### config.mk
export PLATFORM = ihp-sg13g2
export DESIGN_NAME = serial_word_collector_flat
export DESIGN_NICKNAME = d
export VERILOG_FILES = /design/src/rtl/serial_pkg.sv /design/src/rtl/serial_word_collector_if.sv /design/src/rtl/word_out_reg.sv /design/src/rtl/serial_word_collector.sv /design/src/flat_wrapper.sv
export SDC_FILE = /design/constraint.sdc
export NUM_CORES = 1
export LEC_CHECK = 0
export BUFFER_PORTS_ARGS = -buffer_cell sg13g2_buf_1
export CORE_AREA = 18 18 81 84
export CTS_CLUSTER_SIZE = 4
export DETAILED_ROUTE_END_ITERATION = 16
export DIE_AREA = 0 0 99 102
export PLACE_DENSITY_LB_ADDON = 0.05
export RECOVER_POWER = 50
export SLEW_MARGIN = 40
export SYNTH_ARGS = -nofsm -noshare
export SYNTH_HDL_FRONTEND = slang
export SYNTH_HIERARCHICAL = 1
export SYNTH_SLANG_ARGS = --single-unit
### constraint.sdc
create_clock -name clk -period 1.26 [get_ports clk]
set_clock_uncertainty 0.1 [all_clocks]
set_input_delay 0.252 -clock clk [delete_from_list [all_inputs] [get_ports clk]]
set_output_delay 0.252 -clock clk [all_outputs]
set_load 0.02 [all_outputs]
### src/rtl/serial_pkg.sv
// Shared types and helpers for the serial word collector.
// Frame length depends on the PARITY_EN build option (see serial_word_collector.sv).
package serial_pkg;

    typedef enum logic {
        S_IDLE    = 1'b0,
        S_COLLECT = 1'b1
    } col_state_t;

    function automatic int frame_bits(input int width, input bit parity);
        if (parity) begin
            return width + 1;
        end else begin
            return width;
        end
    endfunction

    // Even parity over the data bits: a set result means the trailing bit disagrees.
    function automatic logic parity_fail(input logic [15:0] data, input logic pbit);
        return (^data) ^ pbit;
    endfunction

endpackage

### src/rtl/serial_word_collector_if.sv
// Bundle of the serial input strobes and the word-output handshake.
// PAR_ERR exists only when PARITY_EN is defined.
interface serial_word_collector_if #(parameter int WIDTH = 4);

    logic             si;
    logic             sh;
    logic             start;
    logic             ready;
    logic [WIDTH-1:0] dout;
    logic             valid;
    logic             busy;
    logic             overrun;
`ifdef PARITY_EN
    logic             par_err;

    modport master (input si, sh, start, ready, output dout, valid, busy, overrun, par_err);
    modport slave  (output si, sh, start, ready, input dout, valid, busy, overrun, par_err);
`else
    modport master (input si, sh, start, ready, output dout, valid, busy, overrun);
    modport slave  (output si, sh, start, ready, input dout, valid, busy, overrun);
`endif

endinterface

### src/rtl/word_out_reg.sv
// One-entry output register with VALID/READY handshake and sticky OVERRUN.
// Carries the parity-error flag alongside the word when PARITY_EN is defined.
module word_out_reg #(
    parameter int WIDTH = 4
) (
    input  logic             clk,
    input  logic             rst_n,
    input  logic             load,
    input  logic [WIDTH-1:0] load_data,
`ifdef PARITY_EN
    input  logic             load_perr,
    output logic             par_err,
`endif
    input  logic             start,
    input  logic             ready,
    output logic [WIDTH-1:0] dout,
    output logic             valid,
    output logic             overrun
);

    logic [WIDTH-1:0] dout_r;
    logic             valid_r;
    logic             overrun_r;
    logic             take_s;
    logic             drop_s;
`ifdef PARITY_EN
    logic             perr_r;
`endif

    // A completed word is taken if the slot is free or being emptied on this edge.
    always_comb begin
        take_s = 1'b0;
        drop_s = 1'b0;
        if (load) begin
            take_s = !valid_r || ready;
            drop_s = valid_r && !ready;
        end else begin
            take_s = 1'b0;
            drop_s = 1'b0;
        end
    end

    // Output slot, handshake and sticky overrun state.
    always_ff @(posedge clk) begin
        if (!rst_n) begin
            dout_r    <= {WIDTH{1'b0}};
            valid_r   <= 1'b0;
            overrun_r <= 1'b0;
`ifdef PARITY_EN
            perr_r    <= 1'b0;
`endif
        end else begin
            if (take_s) begin
                dout_r  <= load_data;
                valid_r <= 1'b1;
`ifdef PARITY_EN
                perr_r  <= load_perr;
`endif
            end else if (valid_r && ready) begin
                valid_r <= 1'b0;
            end
            // A drop on the same edge as START must still leave the flag set.
            if (drop_s) begin
                overrun_r <= 1'b1;
            end else if (start) begin
                overrun_r <= 1'b0;
            end
        end
    end

    assign dout    = dout_r;
    assign valid   = valid_r;
    assign overrun = overrun_r;
`ifdef PARITY_EN
    assign par_err = perr_r;
`endif

endmodule

### src/rtl/serial_word_collector.sv
// Reassembles WIDTH-bit words from a strobed serial stream and hands them out via VALID/READY.
// Define PARITY_EN to append a trailing even-parity bit to each frame and report PAR_ERR.
module serial_word_collector
    import serial_pkg::*;
#(
    parameter int WIDTH     = 4,
    parameter bit LSB_FIRST = 1'b1
) (
    input logic                    clk,
    input logic                    rst_n,
    serial_word_collector_if.master bus
);

`ifdef PARITY_EN
    localparam bit PAR_ON = 1'b1;
`else
    localparam bit PAR_ON = 1'b0;
`endif
    localparam int FRAME_BITS = frame_bits(WIDTH, PAR_ON);
    localparam int CNT_W      = $clog2(FRAME_BITS + 1);
    localparam logic [CNT_W-1:0] FRAME_CNT = CNT_W'(FRAME_BITS);

    col_state_t            state_r;
    logic [CNT_W-1:0]      cnt_r;
    logic [CNT_W-1:0]      cnt_base_s;
    logic [CNT_W-1:0]      cnt_nxt_s;
    logic [FRAME_BITS-1:0] shreg_r;
    logic [FRAME_BITS-1:0] shift_nxt_s;
    logic                  sample_s;
    logic                  done_s;
    logic [WIDTH-1:0]      word_s;
    logic [WIDTH-1:0]      dout_s;
    logic                  valid_s;
    logic                  overrun_s;
`ifdef PARITY_EN
    logic                  perr_s;
    logic                  par_err_s;
`endif

    // Sampling, bit counting and the word as it will look after this edge.
    always_comb begin
        sample_s   = bus.sh && ((state_r == S_COLLECT) || bus.start);
        cnt_base_s = bus.start ? {CNT_W{1'b0}} : cnt_r;
        if (sample_s) begin
            cnt_nxt_s = cnt_base_s + CNT_W'(1'b1);
        end else begin
            cnt_nxt_s = cnt_base_s;
        end
        done_s = sample_s && (cnt_nxt_s == FRAME_CNT);
        // Shifting a full frame through flushes any stale bits, so START needs no clear.
        if (LSB_FIRST) begin
            shift_nxt_s = {bus.si, shreg_r[FRAME_BITS-1:1]};
            word_s      = shift_nxt_s[WIDTH-1:0];
        end else begin
            shift_nxt_s = {shreg_r[FRAME_BITS-2:0], bus.si};
            word_s      = shift_nxt_s[FRAME_BITS-1 -: WIDTH];
        end
`ifdef PARITY_EN
        if (LSB_FIRST) begin
            perr_s = parity_fail(16'(word_s), shift_nxt_s[FRAME_BITS-1]);
        end else begin
            perr_s = parity_fail(16'(word_s), shift_nxt_s[0]);
        end
`endif
    end

    // Collection FSM, bit counter and assembly register.
    always_ff @(posedge clk) begin
        if (!rst_n) begin
            state_r <= S_IDLE;
            cnt_r   <= {CNT_W{1'b0}};
            shreg_r <= {FRAME_BITS{1'b0}};
        end else begin
            case (state_r)
                S_IDLE: begin
                    if (done_s) begin
                        state_r <= S_IDLE;
                    end else if (bus.start) begin
                        state_r <= S_COLLECT;
                    end
                end
                S_COLLECT: begin
                    if (done_s) begin
                        state_r <= S_IDLE;
                    end
                end
                default: begin
                    state_r <= S_IDLE;
                end
            endcase
            cnt_r <= done_s ? {CNT_W{1'b0}} : cnt_nxt_s;
            if (sample_s) begin
                shreg_r <= shift_nxt_s;
            end
        end
    end

    word_out_reg #(
        .WIDTH (WIDTH)
    ) u_out (
        .clk       (clk),
        .rst_n     (rst_n),
        .load      (done_s),
        .load_data (word_s),
`ifdef PARITY_EN
        .load_perr (perr_s),
        .par_err   (par_err_s),
`endif
        .start     (bus.start),
        .ready     (bus.ready),
        .dout      (dout_s),
        .valid     (valid_s),
        .overrun   (overrun_s)
    );

    assign bus.dout    = dout_s;
    assign bus.valid   = valid_s;
    assign bus.overrun = overrun_s;
    assign bus.busy    = (state_r == S_COLLECT);
`ifdef PARITY_EN
    assign bus.par_err = par_err_s;
`endif

endmodule
### src/flat_wrapper.sv
// flat-port wrapper written by rule: the top's interface ports become plain ports
module serial_word_collector_flat import serial_pkg::*;
#(
    parameter int WIDTH     = 4,
    parameter bit LSB_FIRST = 1'b1
)
  (clk, rst_n, bus_si, bus_sh, bus_start, bus_ready, bus_dout, bus_valid, bus_busy, bus_overrun);
  serial_word_collector_if #(.WIDTH(WIDTH)) bus_i ();
  input logic clk;
  input logic rst_n;
  input wire logic [$bits(bus_i.si)-1:0] bus_si;
  input wire logic [$bits(bus_i.sh)-1:0] bus_sh;
  input wire logic [$bits(bus_i.start)-1:0] bus_start;
  input wire logic [$bits(bus_i.ready)-1:0] bus_ready;
  output wire logic [$bits(bus_i.dout)-1:0] bus_dout;
  output wire logic [$bits(bus_i.valid)-1:0] bus_valid;
  output wire logic [$bits(bus_i.busy)-1:0] bus_busy;
  output wire logic [$bits(bus_i.overrun)-1:0] bus_overrun;
  assign bus_i.si = bus_si;
  assign bus_i.sh = bus_sh;
  assign bus_i.start = bus_start;
  assign bus_i.ready = bus_ready;
  assign bus_dout = bus_i.dout;
  assign bus_valid = bus_i.valid;
  assign bus_busy = bus_i.busy;
  assign bus_overrun = bus_i.overrun;
  serial_word_collector #(.WIDTH(WIDTH), .LSB_FIRST(LSB_FIRST)) u_core (.clk(clk), .rst_n(rst_n), .bus(bus_i));
endmodule
==> results.yml, run 1 <==
logic_synthesis:
  yosysSeqAreaShare: 0.5680
  synth_cell_types: 18
  synthFlopType: "dfrbpq_1"
  synth_warnings: 5
  synthCells: 59
  synth_seq_cells: 13
  syn_avg_cell_area_sq_um: 19.01
  synthesis.area_sq_um: 1121
clock_network:
  cts_buffers: 3
  ctsLongestPathBuffers: 2
  htreeDepth: 1
  clock-root-buffer: "buf_2"
  clock_sinks: 13
  postCtsSetupRepairBufs: 0
  hold_buffers: 0
  cts_tree: "done"
  cts_resized: 0
  clk_latency_ns: 0.17
  cts.clk_slew.worst_paths_ns: 0.08
grt:
  grt_pass1_wl_microns: 2779
  grt-ovfl-total: 0
  track_usage: 0.02639
  grt_pass1_vias: 488
  antenna_found_initial: 0
  grt_max_degree: 9
power_and_ir_drop:
  ir_worst_vdd_uv: 3089
  powerDensity_nw_per_um2: 549.8
  p_leak_uw: 0.1697
critical_path:
  worstSetupEndpointType: "register"
  crit_chain: "nand2_1 > nor4_1 > nor2b_2 > mux2_1"
  r2r_cells: 4
  rr_endpoint: "u_core/u_out/dout[3]$_SDFFE_PN0P_"
  start_kind: "register"
  critical_path_arrival_ns: 1.07
  crit_type: "register to register"
  cpPeakStageDelay_ns: 0.22
  slowest_stage: "dfrbpq_1"
  rrSetupSlack_ns: 0.15
  path_max_fanout: 4
  cp.required_ns: 1.22
  r2r-start: "u_core/cnt_r[0]$_SDFF_PP0_"
run:
  cap_violations: 0
die:
  fp.dieH_microns: 102
  rows: 17
  start_util: 0.2796
  nWellTaps: 0
  dieArea_sq_um: 10100
  io_pins: 13
  core_sq_um: 4010
  fp.dieW_microns: 99
timing:
  setup_slack_ns: 0.1533
  relSlewSlack: 0.9289
  drv_fanout: 0
  finalHoldViolations: 0
  fin_crit_ns: 1.107
  rsz0062_at_grt: "no"
  fin_crit_sh: 0.8784
  setup_tns_ns: 0
  max_freq_mhz: 903.5
  worst_pin_slew_ns: 0.1783
  setup_viol: 0
  drv_slew: 0
status:
  outcome: "finished clean"
layout:
  nFillCells: 268
  layout_commonest_cell: "buf_1"
  nNetsFinal: 96
  most-common-layout-cells: "buf_1 (16), dfrbpq_1 (13), tiehi (13)"
  antenna_cells: 0
  layout-drive-gt1-share: 0.05618
  syn2layout_area_growth_pct: 19.58
worst_hold_path:
  min_to: "u_core/cnt_r[2]$_SDFF_PP0_"
  holdPathStages: 1
  hold_class: "register to register"
  min_from: "u_core/cnt_r[2]$_SDFF_PP0_"
placement:
  port_buffers: 12
  dpl_worst_slack_ns: 0.1016
  gp_congestion: 0.4606
  hpwl_microns: 1304
routing:
  routedWlPerCell_microns: 18.70
  num_vias: 403
  vias_per_cell: 4.528
  drc: 0
  dr.pass1.iters: 3
  routed_wl_microns: 1664
  drt-initial-drc-count: 19
  ant_nets: 0
-- metal layers --
metal	routed length [microns]	up-vias	part of all wire	global-route usage
Metal5	0	-	0	0
Metal3	764	0	0.46	0.04385
Metal4	0	0	0	0
Metal1	-	248	-	-
Metal2	900	155	0.54	0.06347
-- metrics by stage --
step / total power [uW] / utilization / area, sq um / hold WS [ns] / std cells
after floorplan: 600.9 / - / 1201 / 0.1595 / 70
after global placement: 615.1 / 0.3262 / 1308 / 0.1888 / 85
after detailed placement: 615.2 / 0.3262 / 1308 / 0.1870 / 85
after CTS: 749.5 / 0.3344 / 1341 / 0.2079 / 89
after global routing: 770.9 / 0.3344 / 1341 / 0.2240 / 89
final: 737.2 / 0.3344 / 1341 / 0.2053 / 89
-- critical path: cells and delay by family (launching register included) --
kind	cells	cell delay, ns
and+or+nand+nor	3	0.49
DFF	1	0.22
muxes	1	0.19
-- area by class of cell --
class	instances	area [sq um]	share of cell area
inverters	4	21.77	0.01624
tie cells	13	94.35	0.07037
flip-flops and latches	13	636.9	0.4750
clock inverters	1	5.443	0.004060
multi-input cells	39	439.1	0.3275
clock buffers	3	27.22	0.02030
repair buffers	16	116.1	0.08660
-- synth_stat cells, types with 2 or more instances --
cell type / count / area (sq um)
nand2_1: 2 / 14.52
nor2b_2: 2 / 25.40
tiehi: 2 / 14.52
nor2_1: 2 / 14.52
and2_1: 12 / 108.9
dfrbpq_1: 13 / 636.9
nor2b_1: 3 / 27.22
o21ai_1: 2 / 18.14
mux2_1: 8 / 145.2
nor3_1: 2 / 18.14
inv_1: 4 / 21.77
-- flip-flops by register name, indices dropped and copies added (netlist names) --
signal	flops
u_core/u_out/overrun	1
u_core/u_out/valid	1
u_core/u_out/dout	4
u_core/cnt_r	3
u_core/bus.busy	1
u_core/shreg_r	3
-- cells by family after synthesis --
family	Yosys count	share of synthesized area
multiplexers	8	0.1295
XOR/XNOR	1	0.01295
other	2	0.01295
AO/OA/AOI/OAI	3	0.02586
AND/OR/NAND/NOR	27	0.2233
buffers and inverters	5	0.02751
flip-flops	13	0.5680
-- where the power goes --
group | internal (uW) | total (uW) | switching, uW
Combinational | 17.3 | 38.2 | 20.8
Clock | 50.3 | 134 | 83.9
Sequential | 561 | 565 | 3.74
-- worst max-delay path by stage --
stage	startpoint	endpoint	slack, ns
after detailed placement	bus_start	u_core/u_out/dout[0]$_SDFFE_PN0P_	0.10
final	u_core/cnt_r[0]$_SDFF_PP0_	u_core/u_out/dout[3]$_SDFFE_PN0P_	0.15
after floorplan	u_core/bus.busy$_SDFF_PN0_	u_core/u_out/dout[1]$_SDFFE_PN0P_	0.08
after CTS	u_core/cnt_r[1]$_SDFF_PP0_	u_core/u_out/dout[3]$_SDFFE_PN0P_	0.15
after global placement	bus_start	u_core/u_out/dout[0]$_SDFFE_PN0P_	0.11
after global routing	u_core/cnt_r[1]$_SDFF_PP0_	u_core/u_out/dout[3]$_SDFFE_PN0P_	0.05
Note: power is estimated with default switching activity, not from simulation.
==> inputs of run 2 (changes only) <==
==> constraint.sdc (replaced) <==
create_clock -name clk -period 1.26 [get_ports clk]
set_clock_uncertainty 0.1 [all_clocks]
set_input_delay 0.063 -clock clk [delete_from_list [all_inputs] [get_ports clk]]
set_output_delay 0.063 -clock clk [all_outputs]
set_load 0.02 [all_outputs]
==> run 2 against run 1 <==
Critical path depth is the same. Hold slack got worse by 0.17 ns. Final cell count fell by 1.1%. Combinational power is 2% lower. Flip-flop and latch count stayed put. Sequential share of layout area grew 0.26 points. Cell area down 0.54%. Highest routed layer is now Metal4.
==> results.yml, run 2 (synthesis results as in run 1) <==
timing:
  fin_crit_ns: 1.117
  drv_fanout: 0
  setup_viol: 0
  rsz0062_at_grt: "no"
  max_freq_mhz: 894.9
  setup_tns_ns: 0
  fin_crit_sh: 0.8868
  whs_ns: 0.03375
  worst_pin_slew_ns: 0.2112
  finalHoldViolations: 0
  relSlewSlack: 0.9158
  drv_slew: 0
layout:
  layout-drive-gt1-share: 0.05682
  antenna_cells: 0
  nNetsFinal: 95
  layout_commonest_cell: "buf_1"
  nFillCells: 270
  syn2layout_area_growth_pct: 18.93
  largest_reg_flops: 4
  most-common-layout-cells: "buf_1 (15), dfrbpq_1 (13), tiehi (13)"
critical_path:
  worstSetupEndpointType: "register"
  cp.required_ns: 1.23
  path_max_fanout: 4
  crit_type: "register to register"
  crit_family: "simple AND/OR/NAND/NOR gates"
  start_kind: "register"
  crit_chain: "nand2_1 > nor4_1 > nor2b_2 > mux2_1"
  critical_path_arrival_ns: 1.08
  cpPeakStageDelay_ns: 0.23
  slowest_stage: "nor2b_2"
  path_buf_inv: 0
clock_network:
  htreeDepth: 1
  clock_sinks: 13
  cts_buffers: 3
  ctsLongestPathBuffers: 2
  cts.clk_slew.worst_paths_ns: 0.08
  clock-root-buffer: "buf_2"
  cts_tree: "done"
  clk_latency_ns: 0.18
  hold_buffers: 0
  cts_resized: 0
  postCtsSetupRepairBufs: 0
worst_hold_path:
  hold_class: "primary input to register"
grt:
  grt_pass1_wl_microns: 2743
  track_usage: 0.02597
  antenna_found_initial: 0
  grt_max_degree: 9
  grt-ovfl-total: 0
  grt_pass1_vias: 479
routing:
  vias_per_cell: 4.773
  dr.pass1.iters: 4
  routedWlPerCell_microns: 18.66
  drt-initial-drc-count: 22
  drc: 0
  num_vias: 420
  ant_nets: 0
  routed_wl_microns: 1642
die:
  nWellTaps: 0
  start_util: 0.2796
  io_pins: 13
  dieArea_sq_um: 10100
  rows: 17
  fp.dieH_microns: 102
  fp.dieW_microns: 99
  core_sq_um: 4010
run:
  cap_violations: 0
status:
  outcome: "finished clean"
power_and_ir_drop:
  p_leak_uw: 0.1708
  ir_worst_vdd_uv: 1652
  powerDensity_nw_per_um2: 553.3
placement:
  gp_congestion: 0.4598
  port_buffers: 12
## run 2: cell type report
cell class,count,area [sq um],area share
multi-input cells,39,439.1,0.3293
flip-flops and latches,13,636.9,0.4776
clock inverters,1,5.443,0.004082
tie cells,13,94.35,0.07075
clock buffers,3,27.22,0.02041
repair buffers,15,108.9,0.08163
inverters,4,21.77,0.01633
## run 2: power by group
part | internal (uW) | total (uW) | switching [uW]
registers | 561 | 564 | 3.48
logic | 16.8 | 37.5 | 20.7
clock network | 50.4 | 136 | 85.6
total | 628 | 738 | 110
## run 2: metrics by stage
stage               setup slack (ns)  instances  total power [uW]  utilization  cell area [sq um]
floorplan                    0.07536         70             600.9            -               1201
global placement              0.2019         84             614.9       0.3244               1301
detailed placement            0.1800         84             614.0       0.3244               1301
CTS                           0.1553         88             750.1       0.3326               1334
global route                 0.03533         88             769.5       0.3326               1334
finish                        0.1426         88             737.8       0.3326               1334
## run 2: tightest hold or removal path: cells and delay by family
family | cells | cell delay (ns)
compound gates | 1 | 0.07
simple gates | 2 | 0.09
buf+inv | 1 | 0.06
## run 2: routing by layer
layer	share of wire	wire, microns	vias up	GRT usage
Metal5	0	0	-	0
Metal4	0.0079	13	0	0
Metal3	0.49	801	2	0.04274
Metal2	0.50	828	172	0.06300
Metal1	-	-	246	-
## run 2: path summary, 6_finish.rpt
path	from	to	slack [ns]	depth (start not counted)
max reg2reg	u_core/cnt_r[0]$_SDFF_PP0_	u_core/u_out/dout[3]$_SDFFE_PN0P_	0.14	4
max	u_core/cnt_r[0]$_SDFF_PP0_	u_core/u_out/dout[3]$_SDFFE_PN0P_	0.14	4
min reg2reg	u_core/cnt_r[2]$_SDFF_PP0_	u_core/cnt_r[2]$_SDFF_PP0_	0.20	1
min	bus_ready	u_core/u_out/overrun$_SDFFE_PN0P_	0.03	4
